File: config.mk
export PLATFORM = asap7
export DESIGN_NAME = fp32_div_issue
export DESIGN_NICKNAME = d
export VERILOG_FILES = /design/src/rtl/fp32_div_pkg.sv /design/src/rtl/fp32_classify.sv /design/src/rtl/fp32_div_issue.sv
export SDC_FILE = /design/constraint.sdc
export NUM_CORES = 1
export LEC_CHECK = 0
export ABC_AREA = 1
export BUFFER_PORTS_ARGS = -buffer_cell BUFx2_ASAP7_75t_R
export CAP_MARGIN = 20
export CORE_ASPECT_RATIO = 0.75
export CORE_MARGIN = 1
export CORE_UTILIZATION = 47
export CORNER = BC
export CTS_CLUSTER_DIAMETER = 30
export DETAILED_ROUTE_END_ITERATION = 8
export HOLD_SLACK_MARGIN = 8.0
export PLACE_DENSITY = 0.86
export SYNTH_ARGS = -nofsm -noshare
export SYNTH_HDL_FRONTEND = slang
export SYNTH_SLANG_ARGS = --single-unit
export TNS_END_PERCENT = 10
File: constraint.sdc
# times in ps, capacitances in fF
create_clock -name clk -period 165 [get_ports clk]
set_clock_uncertainty 15 [all_clocks]
set_input_delay 24.75 -clock clk [delete_from_list [all_inputs] [get_ports clk]]
set_output_delay 24.75 -clock clk [all_outputs]
set_load 1 [all_outputs]
File: src/rtl/fp32_div_pkg.sv
// Shared types and constants for the fp32 divide issue stage.
// Holds FSM states, operand classes, the canonical quiet NaN and flag bit positions.
package fp32_div_pkg;

  typedef enum logic [1:0] {
    ST_IDLE,
    ST_LAUNCH,
    ST_RUN,
    ST_DONE
  } state_e;

  typedef enum logic [2:0] {
    FP_ZERO,
    FP_SUB,
    FP_NORM,
    FP_INF,
    FP_NAN
  } fp_class_e;

  localparam logic [31:0] QNAN = 32'h7FC00000;

  // Bit positions within out_flags = {invalid, div_by_zero, denorm_flush, bypass}
  localparam int FLAG_INVALID  = 3;
  localparam int FLAG_DIV_ZERO = 2;
  localparam int FLAG_DENORM   = 1;
  localparam int FLAG_BYPASS   = 0;

endpackage

File: src/rtl/fp32_classify.sv
// Combinational IEEE-754 single classifier: zero / subnormal / normal / inf / NaN.
// Sign is passed through separately so callers need not re-slice the operand.
module fp32_classify
  import fp32_div_pkg::*;
(
  input  logic [31:0] op_i,
  output fp_class_e   class_o,
  output logic        sign_o
);

  logic [7:0]  exp_w;
  logic [22:0] frac_w;

  assign sign_o = op_i[31];
  assign exp_w  = op_i[30:23];
  assign frac_w = op_i[22:0];

  always_comb begin
    class_o = FP_NORM;
    if (exp_w == 8'h00) begin
      class_o = (frac_w == 23'h0) ? FP_ZERO : FP_SUB;
    end else if (exp_w == 8'hFF) begin
      class_o = (frac_w == 23'h0) ? FP_INF : FP_NAN;
    end
  end

endmodule

File: src/rtl/fp32_div_issue.sv
// Issue/result stage around an iterative SRT divider: resolves special cases locally,
// otherwise restarts the core for one cycle and captures its quotient ITER_CYCLES later.
module fp32_div_issue
  import fp32_div_pkg::*;
#(
  parameter int ITER_CYCLES = 15
) (
  input  logic        clk,
  input  logic        rst,
  input  logic        in_valid,
  output logic        in_ready,
  input  logic [31:0] in_dividend,
  input  logic [31:0] in_divisor,
  output logic [31:0] core_dividend,
  output logic [31:0] core_divisor,
  output logic        core_rst_n,
  input  logic [31:0] core_quotient,
  output logic        out_valid,
  input  logic        out_ready,
  output logic [31:0] out_result,
  output logic [3:0]  out_flags
);

  localparam logic [4:0] ITER_LAST = 5'(ITER_CYCLES - 1);

  state_e      state_q, state_d;
  logic [4:0]  cnt_q, cnt_d;
  logic [31:0] dvd_q, dvs_q, res_q;
  logic [3:0]  flags_q;
  logic        core_rst_n_q;

  fp_class_e   cls_a, cls_b, eff_a, eff_b;
  logic        sign_a, sign_b, res_sign;
  logic        special;
  logic [31:0] spc_res;
  logic [3:0]  spc_flags;
  logic        accept;

  fp32_classify u_cls_dividend (.op_i(in_dividend), .class_o(cls_a), .sign_o(sign_a));
  fp32_classify u_cls_divisor  (.op_i(in_divisor),  .class_o(cls_b), .sign_o(sign_b));

  assign accept = in_valid & in_ready;

  // Subnormals are treated as zero of the same sign before the priority chain.
  always_comb begin
    eff_a     = (cls_a == FP_SUB) ? FP_ZERO : cls_a;
    eff_b     = (cls_b == FP_SUB) ? FP_ZERO : cls_b;
    res_sign  = sign_a ^ sign_b;
    special   = 1'b1;
    spc_res   = 32'h0;
    spc_flags = 4'h0;
    if (eff_a == FP_NAN || eff_b == FP_NAN ||
        (eff_a == FP_ZERO && eff_b == FP_ZERO) ||
        (eff_a == FP_INF && eff_b == FP_INF)) begin
      spc_res                 = QNAN;
      spc_flags[FLAG_INVALID] = 1'b1;
    end else if (eff_b == FP_ZERO) begin
      spc_res                  = {res_sign, 8'hFF, 23'h0};
      spc_flags[FLAG_DIV_ZERO] = 1'b1;
    end else if (eff_a == FP_INF) begin
      spc_res = {res_sign, 8'hFF, 23'h0};
    end else if (eff_b == FP_INF || eff_a == FP_ZERO) begin
      spc_res = {res_sign, 31'h0};
    end else begin
      special = 1'b0;
    end
    spc_flags[FLAG_BYPASS] = special;
    spc_flags[FLAG_DENORM] = (cls_a == FP_SUB) || (cls_b == FP_SUB);
  end

  always_comb begin
    state_d = state_q;
    cnt_d   = cnt_q;
    unique case (state_q)
      ST_IDLE: begin
        if (accept) state_d = special ? ST_DONE : ST_LAUNCH;
      end
      ST_LAUNCH: begin
        state_d = ST_RUN;
        cnt_d   = 5'd0;
      end
      ST_RUN: begin
        cnt_d = cnt_q + 5'd1;
        if (cnt_q == ITER_LAST) state_d = ST_DONE;
      end
      ST_DONE: begin
        cnt_d = 5'd0;
        if (out_ready) state_d = ST_IDLE;
      end
      default: state_d = ST_IDLE;
    endcase
  end

  always_ff @(posedge clk or negedge rst) begin
    if (!rst) begin
      state_q      <= ST_IDLE;
      cnt_q        <= 5'd0;
      dvd_q        <= 32'h0;
      dvs_q        <= 32'h0;
      res_q        <= 32'h0;
      flags_q      <= 4'h0;
      core_rst_n_q <= 1'b0;
    end else begin
      state_q      <= state_d;
      cnt_q        <= cnt_d;
      // Registered so the restart pulse is exactly the LAUNCH cycle.
      core_rst_n_q <= (state_d != ST_LAUNCH);
      if (accept) begin
        dvd_q   <= in_dividend;
        dvs_q   <= in_divisor;
        res_q   <= spc_res;
        flags_q <= spc_flags;
      end else if (state_q == ST_RUN && cnt_q == ITER_LAST) begin
        res_q   <= core_quotient;
        flags_q <= 4'h0;
      end
    end
  end

  assign in_ready      = (state_q == ST_IDLE);
  assign out_valid     = (state_q == ST_DONE);
  assign out_result    = res_q;
  assign out_flags     = flags_q;
  assign core_dividend = dvd_q;
  assign core_divisor  = dvs_q;
  assign core_rst_n    = core_rst_n_q;

endmodule

# Yosys cells after proc, flatten, opt, wreduce, memory -nomap -nowiden
# Cells that the tools add are included.
[classes]
addsub = 1
eq_ne = 13
n_mux = 31
bitwise = 2
reduce_logical = 18
[op_table]
columns = ["operator", "n"]
rows = [
  ["2-to-1 mux 32 bit", 6],
  ["logical NOT 23 bit", 2],
  ["2-to-1 mux 3 bit", 8],
  ["== test 8 bit, second input constant", 2],
  ["logical NOT 8 bit", 2],
  ["one-hot mux 5 bit (2 select lines)", 1],
  ["2-to-1 mux 1 bit", 9],
  ["2-to-1 mux 2 bit", 4],
  ["2-to-1 mux 4 bit", 2],
  ["one-hot mux 2 bit (4 select lines)", 1],
  ["== test 3 x 1 -> 1 bit, second input constant", 2],
  ["== test 3 x 2 -> 1 bit, second input constant", 2],
  ["== test 3 bit, second input constant", 2],
  ["logical NOT 3 bit", 2],
  ["adder 5 x 1 -> 5 bit, second input constant", 1],
  ["== test 5 x 4 -> 1 bit, second input constant", 1],
  ["logical OR 1 bit", 5],
  ["== test 2 bit, second input constant", 2],
  ["nonzero test 2 bit", 2],
  ["logical AND 1 bit", 3],
  ["== test 2 x 1 -> 1 bit, second input constant", 1],
  ["logical NOT 2 bit", 1],
  ["!= test 2 x 1 -> 1 bit, second input constant", 1],
  ["OR reduction 2 bit", 1],
  ["other kinds (2)", 2],
]
[totals]
register_bits = 108
inputBits = 100
output_inout_bits = 103
word_cells = 72

# Longest topological paths before layout
# Gate-level depths: netlist of the first run.
[depth]
depth_word = 16
ltp_mapped = 10
mapped_depth_nobuf = 10

# Cells and area by module
# From an unflattened synthesis of the first run, not the netlist that was laid out.
[unflattened]
hier_cells = 567
area_unflattened_um2 = 79.767
[by_module_without_submodules]
columns = ["module", "instances", "cells_per_inst", "area_per_inst_um2", "seq_area_each_um2"]
rows = [
  ["fp32_div_issue", 1, 491, 71.806, 40.941],
  ["fp32_classify", 2, 38, 3.980, 0.000],
]

# Least setup slack after synthesis of the first run
# OpenSTA, ideal clock, no wires.
[synth_path]
path_kind = "register -> register"
startpoint = "register state_q[0]"
endpoint = "register res_q[31], in the netlist out_result[31]"
setup_time_ps = 15.0
t_arrival_ps = 157.3
required_time_ps = 135.0
path_slack_ps = -22.4
path_stages_with_launch = 9
path_buffers = 2
period_less_slack_ps = 187.4
path_cell_list = "DFFASRHQNx1 BUFx6f AND3x1 BUFx3 INVx2 AO21x1 AOI211x1 NAND2x1 AOI21x1"
[synth_via]
elab_chain_cells = 3
elab_cells_between_ends = 6
classes_between = "eq/ne: 1; mux: 1; bitwise: 1; reduce/logical: 3"
[synth_lines]
columns = ["element", "line", "text"]
rows = [
  ["from (decl)", "fp32_div_issue.sv:26", "state_e state_q, state_d;"],
  ["from (signal assigned)", "fp32_div_issue.sv:104", "state_q <= state_d;"],
  ["logical NOT 2 bit or == test 2 bit (tied branches)", "fp32_div_issue.sv:120, fp32_div_issue.sv:113", ""],
  ["bitwise AND 1 bit or logical AND 1 bit (tied branches)", "fp32_div_issue.sv:42, fp32_div_issue.sv:113", ""],
  ["2-to-1 mux 32 bit or nonzero test 2 bit (tied branches)", "--", ""],
  ["to (signal assigned)", "fp32_div_issue.sv:111", "res_q <= spc_res;"],
  ["to (signal assigned)", "fp32_div_issue.sv:114", "res_q <= core_quotient;"],
  ["to (decl)", "fp32_div_issue.sv:28", "logic [31:0] dvd_q, dvs_q, res_q;"],
]
# Parallel ways exist; a longest one is shown, timed or not.
# A chain may end at the register's enable or synchronous reset.

# Worst setup path after layout of the first run
[layout_path]
startpoint = "register state_q[1]"
endpoint = "register res_q[18], in the netlist out_result[18]"
# The elaborated chain is that of the path after synthesis.

==> flow_summary.toml, run 1 <==
[detailed_routing]
wl_mm = 2.67
first_pass_iters = 4
wl_m3_mm = 1.42
wl_m2_um = 769
wl_m4_um = 368
num_vias = 8284
drt_iter0_drc = 166
drc = 0
via_per_inst = 6.29
wl_per_cell_um = 2.03
drtAntennaViolNets = 0

[clocking]
cts_buffer_depth = 2
clkLatencyLatePin_ps = 50
cts.clk_slew.worst_paths_ps = 24
clockRootBuffer = "BUFx4"
htreeDepth = 3
cts_tree = "built"
clock_sinks = 108
cts_made_buffers = 9

[global_route]
grt_usage = 0.119
grt_use_m4 = 0.0473
use_m3 = 0.254
overflow = 0
grt_first_pass_wirelength_mm = 3.35
grt.busiest_layer = "M3"
gr-usage-m2 = 0.252
grt_max_degree = 61
grt_pass1_vias = 6848

[logic_synthesis]
synth_warnings = 1
ys_seq_area_frac = 0.535
synthTopCellsByArea = "DFFASRHQNx1 (53%), NOR2x1 (11%), AO21x1 (8.2%)"
async_reset_ff_frac = 1.00
syn_avg_cell_area_um2 = 0.143
synth_area_leader_cell = "DFFASRHQNx1"
synthTopCellsByCount = "INVx1 (112), DFFASRHQNx1 (108), NOR2x1 (95), AO21x1 (72), AO32x1 (23)"
syn_inst = 535
synth.most_common_cell = "INVx1"
synth_flop_cell = "DFFASRHQNx1"
synth.distinct_cells = 30
netlist.area_leader.share = 0.535
synth-seq-cells = 108
netlist_area_um2 = 76.5

[sta]
slew_headroom = 0.435
finalHoldViolations = 0
timing.final.crit_share = 1.14
setup_violations = 125
hold-worst-slack_ps = 8.22
drv_slew = 0
rsz0062_at_grt = "true"
clock.fmax_mhz = 5300
tightest_slew_ps = 181
setup_slack_ps = -23.7
min_period_ps = 189
fin_setup_tns_ps = -1699

[floorplanning]
num_rows = 40
ios = 203
die_y_um = 13.1
die_w_um = 16.7
core_um2 = 159
start_util = 0.483
die-area_um2 = 218

[final_layout]
regArea_um2 = 40.9
multi_input_area_um2 = 28.4
final_net_count = 1334
n_fill_cell = 570
drive_above_1_share = 0.535
area_growth_pct = 70.2
n_antenna_cell = 0

[setup_path]
arrival_ps = 219
cp-start-kind = "flip-flop"
cp.required_ps = 195
r2r_slack_ps = -24
reg2reg_depth = 7
critical_path_class = "flip-flop to flip-flop"
crit_chain = "BUFx3 > INVx2 > AND3x4 > AND2x4 > NOR2x2 > BUFx6f > AO32x1"
critPathBufInv = 3
cp_top_family = "simple AND/OR/NAND/NOR gates"
crit_path_max_incr_delay_ps = 46
timing.rr.start = "state_q[1]"
crit_path_end_kind = "flip-flop"
crit_fanout = 11
r2r_end = "out_result[18]"
cpMaxStageDelayCell = "DFFASRHQNx1"

[hold_path]
hold_depth = 6
min_to = "out_result[24]"
worstHoldPathType = "input port to flip-flop"
hold_start = "core_quotient[24]"

[place]
dp_hpwl_mm = 1.37
port_buffers = 202
gp_congestion = 0.562

[pwr]
power_density_mw_per_mm2 = 36700
p_leak_nw = 66.3
ir_drop_mv = 14.6

[outcome]
violations = "negative setup slack"
status = "complete, but fails checks"

[run]
max_cap_viol_count = 0
## area by class of cell
type | instances | area share
Sequential cell | 108 | 0.314
Clock inverter | 3 | 0.00179
Inverter | 116 | 0.0394
Clock buffer | 12 | 0.0112
Multi-Input combinational cell | 285 | 0.218
Tie cell | 108 | 0.0363
Timing Repair Buffer | 606 | 0.361
Tap cell | 80 | 0.0179
## sequential cells by signal (all words and copies together) (netlist names)
| name | count |
|---|---|
| out_flags | 4 |
| state_q | 2 |
| out_result | 32 |
| core_divisor | 32 |
| core_rst_n | 1 |
| cnt_q | 5 |
| core_dividend | 32 |
## metrics by stage
| step | std cells | total power, W | instance area (um^2) | setup slack, ps | utilization |
|---|---|---|---|---|---|
| 6_report | 1318 | 0.00478 | 130 | -23.7 | 0.821 |
| 4_1_cts | 1160 | 0.00443 | 118 | -19.7 | 0.741 |
| 3_5_place_dp | 943 | 0.00375 | 101 | -27.4 | 0.635 |
| 2_1_floorplan | 642 | 0.00302 | 81.4 | -21.5 | - |
| 5_1_grt | 1318 | 0.00491 | 130 | -27.6 | 0.821 |
| 3_3_place_gp | 943 | 0.00372 | 101 | -26.1 | 0.635 |
## worst max path at each step
stage,startpoint,to,depth (start not counted)
after floorplan,state_q[0],out_result[31],8
after global placement,in_divisor[19],core_rst_n,11
after detailed placement,in_dividend[4],out_result[29],11
after CTS,state_q[1],core_rst_n,8
after global routing,state_q[1],out_result[18],7
final,state_q[1],out_result[18],7
## logic make-up after synthesis
family                    after synthesis  share of synthesized area
AOI/OAI and AO/OA                     129                      0.172
and+or+nand+nor                       155                      0.193
buffers and inverters                 141                     0.0975
DFF                                   108                      0.535
xor gates and xnor gates                1                    0.00210
other                                   1                   0.000571
## placed cells by master, fill, tap and decap left out, types with 2 or more instances in the layout
cell type    netlist  routed
AND2x2            12      11
AND2x4             1       2
AND3x1             6       5
AND3x4             0       2
AO21x1            72      72
AO32x1            23      23
AOI21x1            3       3
AOI22x1            8       8
BUFx12             0       2
BUFx2             14     485
BUFx3              5     107
BUFx4              0       9
BUFx6f             6      13
DFFASRHQNx1      108     108
INVx1            112     112
INVx2              4       4
INVx3              0       2
NAND2x1           18      18
NAND2x2            7       7
NAND3x1            2       2
NOR2x1            95      94
NOR2x2             6       7
NOR3x1             2       2
OA21x2             6       6
OAI21x1           13      13
OR4x1              4       4
TIEHIx1            1     108
## metal layers
layer / part of all wire / vias up
M7: 0 / -
M4: 0.14 / 130
M2: 0.29 / 4316
M5: 0.042 / 0
M3: 0.53 / 876
M6: 0 / 0
M1: - / 2962
## worst register-to-register path, stage delays in order, from the launching register on
cell and delay (ps):
DFFASRHQNx1 46, BUFx3 18, INVx2 7, AND3x4 19, AND2x4 17, NOR2x2 16, BUFx6f 21, AO32x1 25
## report_power, final
group | internal (W) | total, W | switching (W)
clock | 0.000231 | 0.000556 | 0.000325
combinational | 0.00134 | 0.00242 | 0.00108
sequential | 0.00148 | 0.00180 | 0.000324
## timing repair
| item | 4_1_cts | 5_1_grt |
|---|---|---|
| endpoints found under the hold margin | 208 | 81 |
| gates resized for setup | 8 | 74 |
| pin swaps | 11 | 12 |
| setup endpoints to repair | 108 | 176 |
| gates cloned | 1 | 0 |
| hold buffers | 196 | 158 |
| setup buffers | 5 | 0 |
Power figures use the tool's default switching activity.
==> inputs of run 2 (changes only) <==
Settings changed: PLACE_DENSITY 0.86 to 0.79.
==> run 2 against run 1 <==
Net effect:
- the run still ends with negative setup slack unresolved
- worst setup slack got worse by 3.6 ps
- hold slack gained 1.0 ps
- core utilization up 2.1 points
- clock power fell by 2%
- cell count increased by 2.6%
- sequential power about the same
- maximum frequency fell by 1.9%
- combinational power grew 5%
- routed wire length increased by 5.5%
- register-to-register slack got worse by 4 ps
- largest cell class unchanged
- largest power group unchanged
==> flow_summary.toml, run 2 (synthesis gave the netlist of run 1 again) <==
[outcome]
status = "complete, but fails checks"
violations = "negative setup slack"

[floorplanning]
core_um2 = 159
die_y_um = 13.1
start_util = 0.483
die_w_um = 16.7
die-area_um2 = 218
ios = 203
num_rows = 40

[clocking]
cts_made_buffers = 9
clockRootBuffer = "BUFx4"
clock_sinks = 108
cts_buffer_depth = 2
clkLatencyLatePin_ps = 51
cts.clk_slew.worst_paths_ps = 23
htreeDepth = 3
cts_tree = "built"

[sta]
timing.final.crit_share = 1.17
setup_slack_ps = -27.3
tightest_slew_ps = 58.2
min_period_ps = 192
finalHoldViolations = 0
drv_slew = 0
clock.fmax_mhz = 5200
rsz0062_at_grt = "true"
fin_setup_tns_ps = -2124
slew_headroom = 0.818
setup_violations = 128

[setup_path]
arrival_ps = 215
timing.rr.start = "state_q[1]"
critical_path_class = "flip-flop to flip-flop"
crit_path_end_kind = "flip-flop"
r2r_slack_ps = -27
crit_fanout = 11
cp-start-kind = "flip-flop"
reg2reg_depth = 6
r2r_end = "core_divisor[26]"
cp.required_ps = 188

[detailed_routing]
drc = 0
wl_mm = 2.82
num_vias = 8415
wl_m2_um = 802
drt_iter0_drc = 177
drtAntennaViolNets = 0
via_per_inst = 6.22
first_pass_iters = 4
wl_per_cell_um = 2.09
wl_m4_um = 383
wl_m3_mm = 1.48

[hold_path]
min_to = "core_dividend[9]"
worstHoldPathType = "input port to flip-flop"
hold_start = "in_dividend[9]"
hold_depth = 5

[place]
place_inst = 950
dp_hpwl_mm = 1.39
gp_congestion = 0.552
port_buffers = 202
dpl_cell_area_um2 = 102
place_ws_ps = -28.1

[pwr]
p_int_w = 0.00311
p_leak_nw = 69.3
pwr-share-seq = 0.370
ir_drop_mv = 14.8
p_clk_frac = 0.112
power_density_mw_per_mm2 = 36500
totalPowerFinal_w = 0.00487
switchingPower_w = 0.00176
p_comb_frac = 0.519
p_sw_frac = 0.361

[global_route]
grt_first_pass_wirelength_mm = 3.36
grt_usage = 0.120
grt_pass1_vias = 6875
grt_max_degree = 26
overflow = 0

[final_layout]
n_antenna_cell = 0
drive_above_1_share = 0.547
area_growth_pct = 74.5
final_net_count = 1367
n_fill_cell = 562
layout_commonest_cell = "BUFx2"
final_cell_mix = "BUFx2 (502), BUFx3 (114), INVx1 (112)"
stdcell_count = 1352
stdcell_area_um2 = 134

[run]
max_cap_viol_count = 0
==> run 2: changes by cell type in the layout (fill, tap and decap cells not counted), sizes merged <==
cell | previous run | this run
NOR2 | 101 | 102
BUF | 618 | 651
==> run 2: routing by layer <==
metal	vias to the layer above	GRT usage	part of all wire
M1	3030	-	-
M2	4351	0.261	0.28
M3	878	0.244	0.53
M4	156	0.0520	0.14
M5	0	0.0351	0.053
M6	0	0	0
M7	-	0	0
==> run 2: timing repair <==
action / in CTS / in global routing
pin swaps: 20 / 13
setup buffers: 8 / 3
gates resized for setup: 27 / 67
gates cloned: 4 / 0
setup endpoints to repair: 107 / 179
endpoints found under the hold margin: 208 / 80
hold buffers: 197 / 174
==> run 2: per-stage QoR <==
stage / util / hold WS (ps)
after floorplan: - / -7.15
after global placement: 0.641 / 19.4
after detailed placement: 0.641 / 19.6
after CTS: 0.753 / -17.9
after global routing: 0.842 / 6.72
final: 0.842 / 9.26
==> run 2: worst max-delay path by stage <==
| stage | start | endpoint | slack (ps) | cells after the start |
|---|---|---|---|---|
| finish | state_q[1] | core_divisor[26] | -27 | 6 |
| global route | state_q[1] | in_ready | -32 | 3 |
| CTS | state_q[1] | in_ready | -26 | 3 |
| detailed placement | in_dividend[6] | out_result[30] | -28 | 11 |
| global placement | in_divisor[19] | core_rst_n | -28 | 11 |
| floorplan | state_q[0] | out_result[31] | -22 | 8 |
==> run 2: power by group through the flow <==
stage / logic (W) / clock network [W] / registers (W)
2_1_floorplan: 0.00127 / 0 / 0.00176
3_3_place_gp: 0.00196 / 0 / 0.00180
3_5_place_dp: 0.00199 / 0 / 0.00180
4_1_cts: 0.00220 / 0.000539 / 0.00177
5_1_grt: 0.00262 / 0.000567 / 0.00182
6_report: 0.00253 / 0.000543 / 0.00180
==> run 2: final cells by class <==
| class | instances | area [um^2] | area share |
|---|---|---|---|
| clock inverter | 3 | 0.248 | 0.00186 |
| sequential | 108 | 40.9 | 0.307 |
| clock buffer | 13 | 1.41 | 0.0106 |
| tap | 80 | 2.33 | 0.0175 |
| inverter | 116 | 5.16 | 0.0386 |
| tie | 108 | 4.72 | 0.0354 |
| timing repair buffer | 638 | 50.2 | 0.376 |
| multi-input combinational | 286 | 28.6 | 0.214 |
==> run 2: worst max-delay path: stages, from the launching register on <==
cell and delay (ps):
DFFASRHQNx1 52, BUFx3 18, AND3x4 23, BUFx6f 21, BUFx6f 19, NOR2x1 9
AO21x1 13
